<file path="src/rtl/squeeze_dump_unit.sv">
// Keccak squeeze/dump stage: buffers one rate block and streams it out as OUT_W-bit words.
// It requests further permutations for long XOF outputs and byte-masks the final word.
module squeeze_dump_unit #(
    parameter int OUT_W    = 64,
    parameter int RATE_MAX = 1344,
    parameter int LEN_W    = 32
) (
    input  logic                  clk,
    input  logic                  rst,
    input  logic                  start,
    input  logic [1:0]            mode_in,
    input  logic [LEN_W-1:0]      len_in,
    input  logic                  abort,
    input  logic                  blk_valid,
    output logic                  blk_ready,
    input  logic [RATE_MAX-1:0]   rate_in,
    output logic                  perm_req,
    output logic [OUT_W-1:0]      dout,
    output logic [OUT_W/8-1:0]    dout_keep,
    output logic                  dout_last,
    output logic                  dout_valid,
    input  logic                  dout_ready,
    output logic                  done,
    output logic                  busy
);

    localparam int WB  = OUT_W / 8;
    localparam int NB  = LEN_W - 3;
    localparam int WCW = $clog2(RATE_MAX / OUT_W + 1);

    typedef enum logic [1:0] {
        S_IDLE,
        S_WAIT_BLK,
        S_DRAIN,
        S_DONE
    } state_t;

    state_t              r_state, w_state_next;
    logic [NB-1:0]       r_bytes_left, w_bytes_left_next;
    logic [1:0]          r_mode, w_mode_next;
    logic [RATE_MAX-1:0] r_buf, w_buf_next;
    logic [WCW-1:0]      r_word_cnt, w_word_cnt_next;
    logic                r_perm_req, w_perm_req_next;

    logic [NB-1:0]       w_start_bytes;
    logic [NB-1:0]       w_dec;
    logic [NB-1:0]       w_bytes_after;
    logic [NB:0]         w_ceil_words;
    logic [NB:0]         w_rate_words;
    logic [WCW-1:0]      w_words_blk;
    logic                w_drain;
    logic [WB-1:0]       w_keep;

    // Only the SHAKE modes take their length from len_in; SHA3 digests are fixed.
    always_comb begin
        w_start_bytes = '0;
        case (mode_in)
            2'b00, 2'b01: w_start_bytes = len_in[LEN_W-1:3];
            2'b10:        w_start_bytes = NB'(32);
            default:      w_start_bytes = NB'(64);
        endcase
    end

    always_comb begin
        w_rate_words = '0;
        case (r_mode)
            2'b00:        w_rate_words = (NB+1)'(168 / WB);
            2'b01, 2'b10: w_rate_words = (NB+1)'(136 / WB);
            default:      w_rate_words = (NB+1)'(72 / WB);
        endcase
    end

    assign w_ceil_words  = ({1'b0, r_bytes_left} + (NB+1)'(WB - 1)) / (NB+1)'(WB);
    assign w_words_blk   = (w_ceil_words < w_rate_words) ? WCW'(w_ceil_words) : WCW'(w_rate_words);
    assign w_dec         = (r_bytes_left >= NB'(WB)) ? NB'(WB) : r_bytes_left;
    assign w_bytes_after = r_bytes_left - w_dec;

    always_comb begin
        w_state_next      = r_state;
        w_bytes_left_next = r_bytes_left;
        w_mode_next       = r_mode;
        w_buf_next        = r_buf;
        w_word_cnt_next   = r_word_cnt;
        w_perm_req_next   = 1'b0;
        if (abort) begin
            w_state_next      = S_IDLE;
            w_bytes_left_next = '0;
            w_mode_next       = '0;
            w_buf_next        = '0;
            w_word_cnt_next   = '0;
        end else begin
            case (r_state)
                S_IDLE: begin
                    if (start) begin
                        w_mode_next       = mode_in;
                        w_bytes_left_next = w_start_bytes;
                        w_state_next      = (w_start_bytes != '0) ? S_WAIT_BLK : S_DONE;
                    end
                end
                S_WAIT_BLK: begin
                    if (blk_valid) begin
                        w_buf_next      = rate_in;
                        w_word_cnt_next = w_words_blk;
                        w_state_next    = S_DRAIN;
                    end
                end
                S_DRAIN: begin
                    if (dout_ready) begin
                        w_buf_next        = r_buf << OUT_W;
                        w_bytes_left_next = w_bytes_after;
                        w_word_cnt_next   = r_word_cnt - WCW'(1);
                        if (w_bytes_after == '0) begin
                            w_state_next = S_DONE;
                        end else if (r_word_cnt == WCW'(1)) begin
                            // Block exhausted but output still owed: fetch another permutation.
                            w_perm_req_next = 1'b1;
                            w_state_next    = S_WAIT_BLK;
                        end
                    end
                end
                default: begin
                    w_state_next = S_IDLE;
                end
            endcase
        end
    end

    always_ff @(posedge clk) begin
        if (rst) begin
            r_state <= S_IDLE;
        end else begin
            r_state <= w_state_next;
        end
    end

    always_ff @(posedge clk) begin
        if (rst) begin
            r_bytes_left <= '0;
            r_mode       <= '0;
            r_buf        <= '0;
            r_word_cnt   <= '0;
            r_perm_req   <= 1'b0;
        end else begin
            r_bytes_left <= w_bytes_left_next;
            r_mode       <= w_mode_next;
            r_buf        <= w_buf_next;
            r_word_cnt   <= w_word_cnt_next;
            r_perm_req   <= w_perm_req_next;
        end
    end

    assign w_drain = (r_state == S_DRAIN);

    // Keep bit gi covers byte (WB-1-gi) counted from the MSB end of the word.
    genvar gi;
    generate
        for (gi = 0; gi < WB; gi++) begin : g_byte
            assign w_keep[gi] = w_drain && (r_bytes_left > NB'(WB - 1 - gi));
            assign dout[gi*8 +: 8] = w_keep[gi] ? r_buf[RATE_MAX-OUT_W + gi*8 +: 8] : 8'h00;
        end
    endgenerate

    assign dout_keep  = w_keep;
    assign dout_last  = w_drain && (r_bytes_left <= NB'(WB));
    assign dout_valid = w_drain;
    assign blk_ready  = (r_state == S_WAIT_BLK);
    assign perm_req   = r_perm_req;
    assign done       = (r_state == S_DONE);
    assign busy       = (r_state != S_IDLE);

endmodule

</file>
<file path="config.mk">
export PLATFORM = asap7
export DESIGN_NAME = squeeze_dump_unit
export DESIGN_NICKNAME = d
export VERILOG_FILES = /design/src/rtl/squeeze_dump_unit.sv
export SDC_FILE = /design/constraint.sdc
export NUM_CORES = 2
export LEC_CHECK = 0
export BUFFER_PORTS_ARGS = -buffer_cell BUFx2_ASAP7_75t_R
export CAP_MARGIN = 20
export CORE_UTILIZATION = 37
export CORNER = TC
export DETAILED_ROUTE_END_ITERATION = 8
export GPL_ROUTABILITY_DRIVEN = 0
export PLACE_DENSITY = 0.62
export REMOVE_ABC_BUFFERS = 1
export SLEW_MARGIN = 0
export SYNTH_ARGS = -nofsm -noshare
export SYNTH_HDL_FRONTEND = slang
export SYNTH_SLANG_ARGS = --single-unit
</file>
<file path="constraint.sdc">
# times in ps, capacitances in fF
create_clock -name clk -period 465 [get_ports clk]
set_input_delay 93 -clock clk [delete_from_list [all_inputs] [get_ports clk]]
set_output_delay 93 -clock clk [all_outputs]
set_load 0.5 [all_outputs]
</file>
<file path="asap7_excerpts/config.mk">
# From asap7/config.mk (excerpt)
# A value set with ?= is a default, which the design's own settings replace.
export DONT_USE_CELLS          = *x1p*_ASAP7* *xp*_ASAP7*
export DONT_USE_CELLS          += SDF* ICG*
export IO_PLACER_H             ?= M4
export IO_PLACER_V             ?= M5
export MIN_ROUTING_LAYER       ?= M2
export MIN_CLK_ROUTING_LAYER   ?= M4
export MAX_ROUTING_LAYER       ?= M7
</file>
<file path="asap7_excerpts/tech.lef">
# From asap7/lef/asap7_tech_1x_201209.lef (excerpt)
LAYER M1
  TYPE ROUTING ;
  DIRECTION VERTICAL ;
  PITCH 0.036 ;
  WIDTH 0.018 ;
END M1
LAYER M2
  TYPE ROUTING ;
  DIRECTION HORIZONTAL ;
  WIDTH 0.018 ;
  PITCH 0.045 0.036 ;
END M2
LAYER M3
  TYPE ROUTING ;
  DIRECTION VERTICAL ;
  PITCH 0.036 ;
  WIDTH 0.018 ;
END M3
LAYER M4
  TYPE ROUTING ;
  DIRECTION HORIZONTAL ;
  PITCH 0.048 ;
  WIDTH 0.024 ;
END M4
LAYER M5
  TYPE ROUTING ;
  DIRECTION VERTICAL ;
  PITCH 0.048 ;
  WIDTH 0.024 ;
END M5
LAYER M6
  TYPE ROUTING ;
  DIRECTION HORIZONTAL ;
  PITCH 0.064 ;
  WIDTH 0.032 ;
END M6
LAYER M7
  TYPE ROUTING ;
  DIRECTION VERTICAL ;
  PITCH 0.064 ;
  WIDTH 0.032 ;
  TYPE ROUTING ;
  DIRECTION VERTICAL ;
END M7
# From asap7/lef/asap7sc7p5t_28_R_1x_220121a.lef (excerpt)
SITE asap7sc7p5t
  CLASS CORE ;
  SIZE 0.054 BY 0.270 ;
END asap7sc7p5t
</file>
<file path="asap7_excerpts/setRC.tcl">
# From asap7/setRC.tcl (excerpt)
# kohm/um and fF/um, for estimates until the routed wires are extracted.
set_layer_rc -layer M2 -resistance 4.62311E-02 -capacitance 1.84542E-01
set_layer_rc -layer M3 -resistance 3.63251E-02 -capacitance 1.53955E-01
set_layer_rc -layer M4 -resistance 2.03083E-02 -capacitance 1.89434E-01
set_layer_rc -layer M5 -resistance 1.93005E-02 -capacitance 1.71593E-01
set_layer_rc -layer M6 -resistance 1.18619E-02 -capacitance 1.76146E-01
set_layer_rc -layer M7 -resistance 1.25311E-02 -capacitance 1.47030E-01
set_wire_rc -signal -resistance 3.23151E-02 -capacitance 1.73323E-01
set_wire_rc -clock -resistance 5.13971E-02 -capacitance 1.44549E-01
</file>
<file path="asap7_excerpts/cells.lib">
/* Parts of the Liberty data used for synthesis and timing (excerpt, values as in the source).
   Cells: for some kinds of gate, the type with the most total area after synthesis. It also covers
   part of the worst setup path after synthesis. Some of that path's arcs have their delay table,
   with only the index points near the path's slews and loads. Of an arc's conditions, only those
   that set its delay on the path are kept. Further tables are examples, with their first few index
   points only. Units and nominal conditions, the same in each file, are given once. Everything else
   is left out. */
/* asap7/lib/NLDM/asap7sc7p5t_AO_RVT_TT_nldm_211120.lib.gz */
library (asap7sc7p5t_AO_RVT_TT_nldm_211120) {
  delay_model : table_lookup;
  capacitive_load_unit (1,ff);
  leakage_power_unit : "1pW";
  time_unit : "1ps";
  voltage_unit : "1V";
  nom_temperature : 25;
  nom_voltage : 0.7;
  operating_conditions (PVT_0P7V_25C) {
    process : 1;
    temperature : 25;
    voltage : 0.7;
  }
  lu_table_template (delay_template_7x7_x1) {
    variable_1 : input_net_transition;
    variable_2 : total_output_net_capacitance;
  }
  cell (AO21x1_ASAP7_75t_R) {
    area : 0.08748;
    pin (Y) {
      direction : output;
      function : "(A1 * A2) + (B)";
      timing () {
        related_pin : "B";
        timing_sense : positive_unate;
        timing_type : combinational;
        when : "(!A1 * A2)";
        cell_rise (delay_template_7x7_x1) {
          index_1 ("10, 20, 40, 80");
          index_2 ("0.72, 1.44");
          values ( \
            "15.5146, 18.6053", \
            "18.483, 21.5831", \
            "22.6296, 25.7789", \
            "28.2606, 31.4882" \
          );
        }
      }
    }
    pin (A1) {
      direction : input;
      capacitance : 0.556025;
      rise_capacitance : 0.556025;
      fall_capacitance : 0.547479;
    }
    pin (A2) {
      direction : input;
      capacitance : 0.57002;
      rise_capacitance : 0.57002;
      fall_capacitance : 0.56961;
    }
    pin (B) {
      direction : input;
      capacitance : 0.570737;
      rise_capacitance : 0.56451;
      fall_capacitance : 0.570737;
    }
  }
  cell (AOI211x1_ASAP7_75t_R) {
    area : 0.17496;
    leakage_power () {
      value : 89.8689;
    }
    pin (Y) {
      direction : output;
      function : "(!A1 * !B * !C) + (!A2 * !B * !C)";
    }
    pin (A1) {
      direction : input;
      capacitance : 0.821352;
      rise_capacitance : 0.813361;
      fall_capacitance : 0.821352;
    }
    pin (A2) {
      direction : input;
      capacitance : 0.905058;
      rise_capacitance : 0.889274;
      fall_capacitance : 0.905058;
    }
    pin (B) {
      direction : input;
      capacitance : 0.880672;
      rise_capacitance : 0.866963;
      fall_capacitance : 0.880672;
    }
    pin (C) {
      direction : input;
      capacitance : 0.96419;
      rise_capacitance : 0.96419;
      fall_capacitance : 0.96351;
    }
  }
}
/* asap7/lib/NLDM/asap7sc7p5t_INVBUF_RVT_TT_nldm_220122.lib.gz */
library (asap7sc7p5t_INVBUF_RVT_TT_nldm_211120) {
  lu_table_template (delay_template_7x7_x1) {
    variable_1 : input_net_transition;
    variable_2 : total_output_net_capacitance;
  }
  cell (BUFx2_ASAP7_75t_R) {
    area : 0.0729;
    pin (Y) {
      direction : output;
      function : "A";
      timing () {
        related_pin : "A";
        timing_sense : positive_unate;
        timing_type : combinational;
        cell_rise (delay_template_7x7_x1) {
          index_1 ("5, 10, 20, 40, 80");
          index_2 ("5.76, 11.52, 23.04");
          values ( \
            "26.5415, 38.1179, 60.9729", \
            "28.3809, 39.8884, 62.7182", \
            "31.5351, 43.0399, 65.9169", \
            "37.1229, 48.6769, 71.4952", \
            "44.615, 56.2311, 79.1033" \
          );
        }
      }
    }
    pin (A) {
      direction : input;
      capacitance : 0.534279;
      rise_capacitance : 0.534279;
      fall_capacitance : 0.53423;
    }
  }
}
/* asap7/lib/NLDM/asap7sc7p5t_OA_RVT_TT_nldm_211120.lib.gz */
library (asap7sc7p5t_OA_RVT_TT_nldm_211120) {
  cell (OA211x2_ASAP7_75t_R) {
    area : 0.11664;
    leakage_power () {
      value : 158.446;
    }
    pin (Y) {
      direction : output;
      function : "(A1 * B * C) + (A2 * B * C)";
    }
    pin (A1) {
      direction : input;
      capacitance : 0.488092;
      rise_capacitance : 0.483123;
      fall_capacitance : 0.488092;
    }
    pin (A2) {
      direction : input;
      capacitance : 0.516908;
      rise_capacitance : 0.516651;
      fall_capacitance : 0.516908;
    }
    pin (B) {
      direction : input;
      capacitance : 0.393812;
      rise_capacitance : 0.393812;
      fall_capacitance : 0.387549;
    }
    pin (C) {
      direction : input;
      capacitance : 0.404454;
      rise_capacitance : 0.404454;
      fall_capacitance : 0.395856;
    }
  }
}
/* asap7/lib/NLDM/asap7sc7p5t_SEQ_RVT_TT_nldm_220123.lib */
library (asap7sc7p5t_SEQ_RVT_TT_nldm_220123) {
  lu_table_template (delay_template_7x7) {
    variable_1 : input_net_transition;
    variable_2 : total_output_net_capacitance;
  }
  power_lut_template (passive_power_template_7x1) {
    variable_1 : input_transition_time;
  }
  cell (DFFHQNx1_ASAP7_75t_R) {
    area : 0.2916;
    leakage_power () {
      value : 229.737;
    }
    pin (QN) {
      direction : output;
      function : "IQN";
      timing () {
        related_pin : "CLK";
        timing_sense : non_unate;
        timing_type : rising_edge;
        cell_rise (delay_template_7x7) {
          index_1 ("5, 10");
          index_2 ("0.72, 1.44, 2.88");
          values ( \
            "46.8856, 51.7585, 59.6949", \
            "48.6113, 53.4897, 61.4278" \
          );
        }
      }
    }
    pin (CLK) {
      direction : input;
      capacitance : 0.474736;
      rise_capacitance : 0.474467;
      fall_capacitance : 0.474736;
      internal_power () {
        when : "(!D * !QN)";
        fall_power (passive_power_template_7x1) {
          index_1 ("5, 10");
          values ( \
            "0.573837, 0.570405" \
          );
        }
      }
    }
    pin (D) {
      direction : input;
      capacitance : 0.558822;
      rise_capacitance : 0.558822;
      fall_capacitance : 0.555706;
    }
    ff (IQN,IQNN) {
      clocked_on : "CLK";
      next_state : "!D";
    }
  }
}
/* asap7/lib/NLDM/asap7sc7p5t_SIMPLE_RVT_TT_nldm_211120.lib.gz */
library (asap7sc7p5t_SIMPLE_RVT_TT_nldm_211120) {
  lu_table_template (delay_template_7x7_x1) {
    variable_1 : input_net_transition;
    variable_2 : total_output_net_capacitance;
  }
  cell (AND3x1_ASAP7_75t_R) {
    area : 0.08748;
    pin (Y) {
      direction : output;
      function : "(A * B * C)";
      timing () {
        related_pin : "A";
        timing_sense : positive_unate;
        timing_type : combinational;
        cell_rise (delay_template_7x7_x1) {
          index_1 ("10, 20, 40");
          index_2 ("1.44, 2.88, 5.76");
          values ( \
            "27.0287, 33.423, 45.264", \
            "29.7847, 36.242, 48.0587", \
            "34.7693, 41.3084, 53.1461" \
          );
        }
      }
    }
    pin (A) {
      direction : input;
      capacitance : 0.589755;
      rise_capacitance : 0.589102;
      fall_capacitance : 0.589755;
    }
    pin (B) {
      direction : input;
      capacitance : 0.553015;
      rise_capacitance : 0.553015;
      fall_capacitance : 0.541101;
    }
    pin (C) {
      direction : input;
      capacitance : 0.55229;
      rise_capacitance : 0.55229;
      fall_capacitance : 0.539277;
    }
  }
  cell (AND5x1_ASAP7_75t_R) {
    area : 0.11664;
    pin (Y) {
      direction : output;
      function : "(A * B * C * D * E)";
      timing () {
        related_pin : "E";
        timing_sense : positive_unate;
        timing_type : combinational;
        cell_rise (delay_template_7x7_x1) {
          index_1 ("10, 20, 40");
          index_2 ("5.76, 11.52");
          values ( \
            "61.6169, 85.1596", \
            "63.2084, 86.7433", \
            "65.7611, 89.3145" \
          );
        }
      }
    }
    pin (A) {
      direction : input;
      capacitance : 0.515454;
      rise_capacitance : 0.513543;
      fall_capacitance : 0.515454;
    }
    pin (B) {
      direction : input;
      capacitance : 0.467662;
      rise_capacitance : 0.467662;
      fall_capacitance : 0.45698;
    }
    pin (C) {
      direction : input;
      capacitance : 0.466734;
      rise_capacitance : 0.466734;
      fall_capacitance : 0.454886;
    }
    pin (D) {
      direction : input;
      capacitance : 0.468173;
      rise_capacitance : 0.468173;
      fall_capacitance : 0.455267;
    }
    pin (E) {
      direction : input;
      capacitance : 0.505024;
      rise_capacitance : 0.505024;
      fall_capacitance : 0.491115;
    }
  }
  cell (NOR2x1_ASAP7_75t_R) {
    area : 0.08748;
    pin (Y) {
      direction : output;
      function : "(!A * !B)";
      timing () {
        related_pin : "B";
        timing_sense : negative_unate;
        timing_type : combinational;
        cell_fall (delay_template_7x7_x1) {
          index_1 ("20, 40, 80");
          index_2 ("0.72, 1.44");
          values ( \
            "11.6821, 14.8341", \
            "15.2783, 19.5744", \
            "20.1884, 25.9605" \
          );
        }
      }
    }
    pin (A) {
      direction : input;
      capacitance : 1.00136;
      rise_capacitance : 0.963743;
      fall_capacitance : 1.00136;
    }
    pin (B) {
      direction : input;
      capacitance : 1.01718;
      rise_capacitance : 1.01718;
      fall_capacitance : 1.01471;
    }
  }
}
</file>
Word level (Yosys, flattened, before mapping)
Index checks and enable logic that the tools add are counted.
Widths: inputs -> output; s select.
{ "word_totals": {"regBits": 1383, "latchBits": 0, "mem_bits_rw": 0, "romBits": 0, "in_bits": 1384, "out_inout_bits": 78, "elab_cells": 88, "memories": 0} }
{ "classes": {"add_sub_neg": 3, "mul": 0, "div": 0, "n_lt_le_gt_ge": 11, "eq_ne": 12, "n_shift": 0, "mux": 29, "bitwise": 2, "reduce_logical": 25} }
{ "ops": {"columns": ["cell", "n"], "rows": [
  ["$mux 1344", 2],
  ["$pmux 1344 s2", 1],
  ["$gt 29x3->1 const B", 4],
  ["$pmux 29 s2", 2],
  ["$mux 29", 3],
  ["$mux 8", 8],
  ["$gt 29x1->1 const B", 2],
  ["$gt 29x2->1 const B", 2],
  ["$add 29x3->30 const B", 1],
  ["$lt 27x30->1", 1],
  ["$ge 29x4->1 const B", 1],
  ["$le 29x4->1 const B", 1],
  ["$logic_not 29->1", 1],
  ["$reduce_bool 29->1", 1],
  ["$sub 29x29->29", 1],
  ["$pmux 5 s2", 2],
  ["$mux 5", 3],
  ["$mux 2", 6],
  ["$logic_and 1x1->1", 9],
  ["$eq 2x2->1 const B", 4],
  ["$eq 2x1->1 const B", 3],
  ["$logic_not 2->1", 3],
  ["$ne 2x2->1 const B", 3],
  ["$pmux 2 s3", 1],
  ["other kinds (11)", 17]
]} }

Logic depth before layout (Yosys ltp)
{ "depth": {"ltp_word": 7, "depth_mapped": 12} }

Least setup slack after synthesis
No wires, ideal clock.
{ "synth_timing": {"kind": "register to output", "from": "register r_bytes_left[7]", "to": "output port dout[10]", "arrival_time_ps": 353.1, "required_time_ps": 372.0, "setup_slack_ps": 18.9, "path_stages_with_launch": 11, "cell_sequence": "DFFHQNx1 > BUFx2 > AND5x1 > AND3x1 > AND2x2 > AO21x1 > AO21x1 > BUFx2 > AO21x1 > BUFx2 > NOR2x1"} }
{ "synth_via": {"elab_chain_cells": 3} }
{ "synth_rtl": {"columns": ["element", "line_no", "text"], "rows": [
  ["start, declared", "39", "logic [NB-1:0] r_bytes_left, w_bytes_left_next;"],
  ["start signal, assigned", "144", "r_bytes_left <= w_bytes_left_next;"],
  ["$gt 29x3->1", "158", "assign w_keep[gi] = w_drain && (r_bytes_left > NB'(WB - 1 - gi));"],
  ["$logic_and 1x1->1", "158", null],
  ["$mux 8", "159", "assign dout[gi*8 +: 8] = w_keep[gi] ? r_buf[RATE_MAX-OUT_W + gi*8 +: 8] : 8'h00;"],
  ["end, declared", "18", "output logic [OUT_W-1:0] dout,"]
]} }
Every way passes these cells.

Worst setup path in the final report
{ "layout_timing": {"from": "register r_state[0]", "to": "register r_buf[319]"} }
{ "layout_via": {"elab_chain_cells": 3, "word_cells_on_any_way": 7} }
{ "layout_rtl": {"columns": ["element", "line_no", "text"], "rows": [
  ["start, declared", "38", "state_t r_state, w_state_next;"],
  ["start signal, assigned", "132", "r_state <= w_state_next;"],
  ["$eq 2x2->1 or $eq 2x1->1 (tied branches)", "92", "case (r_state)"],
  ["$ne 2x2->1 (no line) or $reduce_bool 2->1 (tied branches)", null, null],
  ["$reduce_and 3->1 (no line)", null, null],
  ["end signal, assigned", "146", "r_buf <= w_buf_next;"],
  ["end, declared", "41", "logic [RATE_MAX-1:0] r_buf, w_buf_next;"]
]} }
Parallel ways exist; a longest one is shown, timed or not.
A chain may end at the register's enable or synchronous reset.

The excerpt's cells in the synthesized netlist
{ "synth_cell_usage": {"columns": ["lib_cell", "n", "total_area_um2"], "rows": [
  ["DFFHQNx1", 1383, 403.283],
  ["AOI211x1", 1283, 224.474],
  ["OA211x2", 1300, 151.632],
  ["BUFx2", 785, 57.226],
  ["NOR2x1", 82, 7.173],
  ["AO21x1", 53, 4.636],
  ["AND3x1", 29, 2.537],
  ["AND5x1", 6, 0.700],
  ["other types (28)", 1778, 158.907],
  ["total", 6699, 1010.569]
]} }

Slew, load and delay along the worst setup path after synthesis
No wires, ideal clock.
{ "synth_path_start": {"kind": "register to output", "launch_clock_arrival_ps": 0.0} }
{ "synth_path_arcs": {"columns": ["lib_cell", "arc", "edge_in_out", "input_transition_ps", "load_cap_fF", "arc_delay_ps", "out_arrival_ps"], "rows": [
  ["DFFHQNx1", "CLK to QN", "rise to rise", 0.0, 1.67, 51.3, 51.3],
  ["BUFx2", "A to Y", "rise to rise", 26.8, 6.43, 34.8, 86.0],
  ["AND5x1", "E to Y", "rise to rise", 32.0, 2.23, 50.3, 136.4],
  ["AND3x1", "A to Y", "rise to rise", 29.5, 2.75, 38.0, 174.4],
  ["AND2x2", "B to Y", "rise to rise", 30.0, 2.81, 30.1, 204.5],
  ["AO21x1", "A2 to Y", "rise to rise", 18.0, 1.67, 24.9, 229.4],
  ["AO21x1", "B to Y", "rise to rise", 19.2, 0.53, 17.5, 246.8],
  ["BUFx2", "A to Y", "rise to rise", 9.5, 9.32, 35.3, 282.2],
  ["AO21x1", "B to Y", "rise to rise", 44.3, 0.53, 22.4, 304.6],
  ["BUFx2", "A to Y", "rise to rise", 9.9, 8.76, 34.3, 338.9],
  ["NOR2x1", "B to Y", "rise to fall", 41.8, 0.50, 14.2, 353.1]
]} }
{ "synth_capture": {"arrival_time_ps": 353.1, "required_time_ps": 372.0, "setup_slack_ps": 18.9} }

==> results.yml <==
sta:
  fmax_mhz: 1910
  period_share_pct: 113
  clock_skew_ps: 16.0
  min_period_ps: 524
  finalWorstSetupSlack_ps: -58.6
  tightest_slew_ps: 374
  finalHoldViolations: 0
  rsz0062_at_grt: "yes"
  worst_slew_margin_rel_pct: -17.0
  report.final.slew_viol_count: 242
  setup_viol: 195
final_layout:
  final-instance-count-excl-fill: 8363
  drive_gt1_share_pct: 43.4
  fill_cells: 12781
  syn_to_final_growth_pct: 14.6
  num-nets-final: 9100
  register_area_sq_um: 403
  multiInputGateArea_sq_um: 547
  n_antenna_cell: 0
global_routing:
  grt_max_degree: 179
  track_usage_pct: 11.6
  grt_pass1_wl_microns: 42500
  first_global_vias: 66996
  grt_overflow: 0
cts:
  cts_buffers: 82
  cts_max_path_buffers: 3
  clk-insertion-delay-late_ps: 105
  htreeDepth: 3
  cts-root-buf: "BUFx16f"
  numClockSinks: 1383
  path_clk_slew_ps: 16
  cts_tree: "built"
  postCtsHoldBufs: 0
flow_run:
  cap_violations: 0
drt:
  vias: 73907
  wl_m2_microns: 11300
  wl_microns: 30000
  drt-initial-drc-count: 2367
  drt_pass1_iterations: 5
  wl_m4_microns: 3160
  via_per_inst: 8.84
  drcViolationCount: 0
  ant_nets: 0
  post_drt_wl_per_cell_microns: 3.59
  dr_wl_m3_microns: 13500
yosys:
  yosys-top-cells-area: "DFFHQNx1 40%, AOI211x1 22%, OA211x2 15%"
  postSynthCellCount: 6699
  async_reset_ff_share_pct: 0
  ys_ff_latch: 1383
  syn_area_sq_um: 1010
  ys_warn_count: 1
  synth_cell_types: 36
  yosys.area.top_type: "DFFHQNx1"
  yosys.area.top_type_share_pct: 39.9
  yosysSeqAreaShare_pct: 39.9
  synth_area_per_cell_sq_um: 0.151
  synth_ff_type: "DFFHQNx1"
die:
  io_pins: 1462
  die_h_microns: 54.3
  start_util_pct: 37.1
  core_sq_um: 2720
  row_count: 193
  dieArea_sq_um: 2940
  fp.dieW_microns: 54.3
place:
  port_buffers: 1458
  dp_hpwl_microns: 22000
  dp_cells: 8185
power_and_ir_drop:
  p_leak_nw: 943
  finalPower_w: 0.00835
  ir_worst_vdd_v: 0.00457
  p_per_area_nw_per_um2: 7210
status:
  failed_checks: "slew limit, setup timing"
  outcome: "finished, violations left"
worst_setup_path:
  crit_family: "compound AO/OA/AOI/OAI gates"
  required_ps: 542
  cpPeakStageDelay_ps: 117
  critPathKind: "flop to flop"
  startpoint_type: "flop"
  cp_max_fo: 178
  cp.buffers_inverters: 4
  cp_cell_sequence: "BUFx3 > INVx1 > AND3x1 > AO21x2 > BUFx6f > BUFx24 > OA211x2 > AOI211x1"
  cp-end-kind: "flop"
  slowest_stage: "OA211x2"
  arrival_ps: 600
hold_path:
  hp-class: "input port to flop"
[cell usage after synthesis (20+ instances only)]
master / n
NAND2x1: 1306
AO32x1: 75
NOR2x1: 82
INVx1: 110
DFFHQNx1: 1383
BUFx2: 785
AND3x1: 29
AOI211x1: 1283
OR3x1: 28
OA211x2: 1300
AND2x2: 92
OR4x1: 20
OA21x2: 20
AO21x1: 53
[area by class of cell]
type                    count  area share (%)
inverters                 110           0.425
clock inverters            18           0.355
clock buffers             132            3.63
repair buffers           1725            12.1
well taps                 581            1.46
multi-input cells        4414            47.3
flip-flops and latches   1383            34.8
[power by group]
group / internal (W) / switching (W) / leakage [nW]
Combinational: 0.000535 / 0.000680 / 569
Clock: 0.00202 / 0.00137 / 70.5
Sequential: 0.00368 / 0.0000640 / 304
[final timing paths]
| path | cells after the start | start | slack [ps] | end |
|---|---|---|---|---|
| max | 8 | r_state[0] | -59 | r_buf[319] |
| min | 2 | mode_in[0] | 27 | r_mode[0] |
| max reg2reg | 8 | r_state[0] | -59 | r_buf[319] |
| min reg2reg | 1 | r_buf[203] | 57 | r_buf[203] |
[per-stage QoR]
step                      hold WS (ps)  utilization [%]  setup TNS [ps]  setup slack (ps)  instance area (sq um)
after floorplan                   55.4                -               -            -45346                    952
after global placement            56.9             40.6               0              28.6                   1100
after detailed placement          56.8             40.6               0              27.1                   1100
after CTS                        0.834             42.4           -2334             -52.4                   1150
after global routing              13.6             42.6           -2925             -61.2                   1160
final                             27.3             42.6           -5629             -58.6                   1160
[registers in the layout, indices dropped and copies added (netlist names)]
register and flops:
r_word_cnt 5, r_buf 1344, r_bytes_left 29, r_mode 2
r_state 2, perm_req 1
[cells by family (layout without fill, tap and decap cells)]
family | Yosys count | after routing | synth area share [%]
AO/OA/AOI/OAI | 2788 | 2788 | 39.5
AND/OR/NAND/NOR | 1609 | 1609 | 14.1
flip-flops | 1383 | 1383 | 39.9
buffers and inverters | 902 | 1985 | 6.23
XOR/XNOR | 16 | 16 | 0.254
adder cells (fa/ha/maj) | 1 | 1 | 0.0130
[routing by layer]
metal	vias up	share of wire (%)	GRT usage, %
M1	27019	-	-
M2	41168	38	27.1
M6	4	0.067	0.0622
M7	-	0	0
M4	1150	11	4.12
M3	4548	45	21.5
M5	18	6.6	4.62
[cells in the final DEF, fill, tap and decap left out, types with 19 or more instances in the layout]
cell      count
BUFx6f       88
INVx1       105
BUFx2      1424
AO32x1       75
BUFx3       197
OA21x2       20
AOI21x1      19
BUFx10       36
AO21x1       48
NAND2x1    1305
DFFHQNx1   1383
AOI211x1   1283
OR3x1        28
AND3x1       27
OR4x1        20
OA211x2    1300
AND2x2       91
NOR2x2       36
BUFx4f       20
BUFx24       77
OAI21x1      19
NOR2x1       46
[worst reg2reg max path, stage delays in order (launching register included)]
cell and delay (ps):
DFFHQNx1 63, BUFx3 34, INVx1 21, AND3x1 32
AO21x2 37, BUFx6f 25, BUFx24 52, OA211x2 218
AOI211x1 17
[repair_timing]
item,in CTS,in global routing
pin swaps,7,6
gates resized for setup,90,65
setup buffers,14,15
gates cloned,1,0
hold endpoints to repair,0,0
setup endpoints to repair,72,182
No activity file was read; power rests on OpenSTA's default activity.
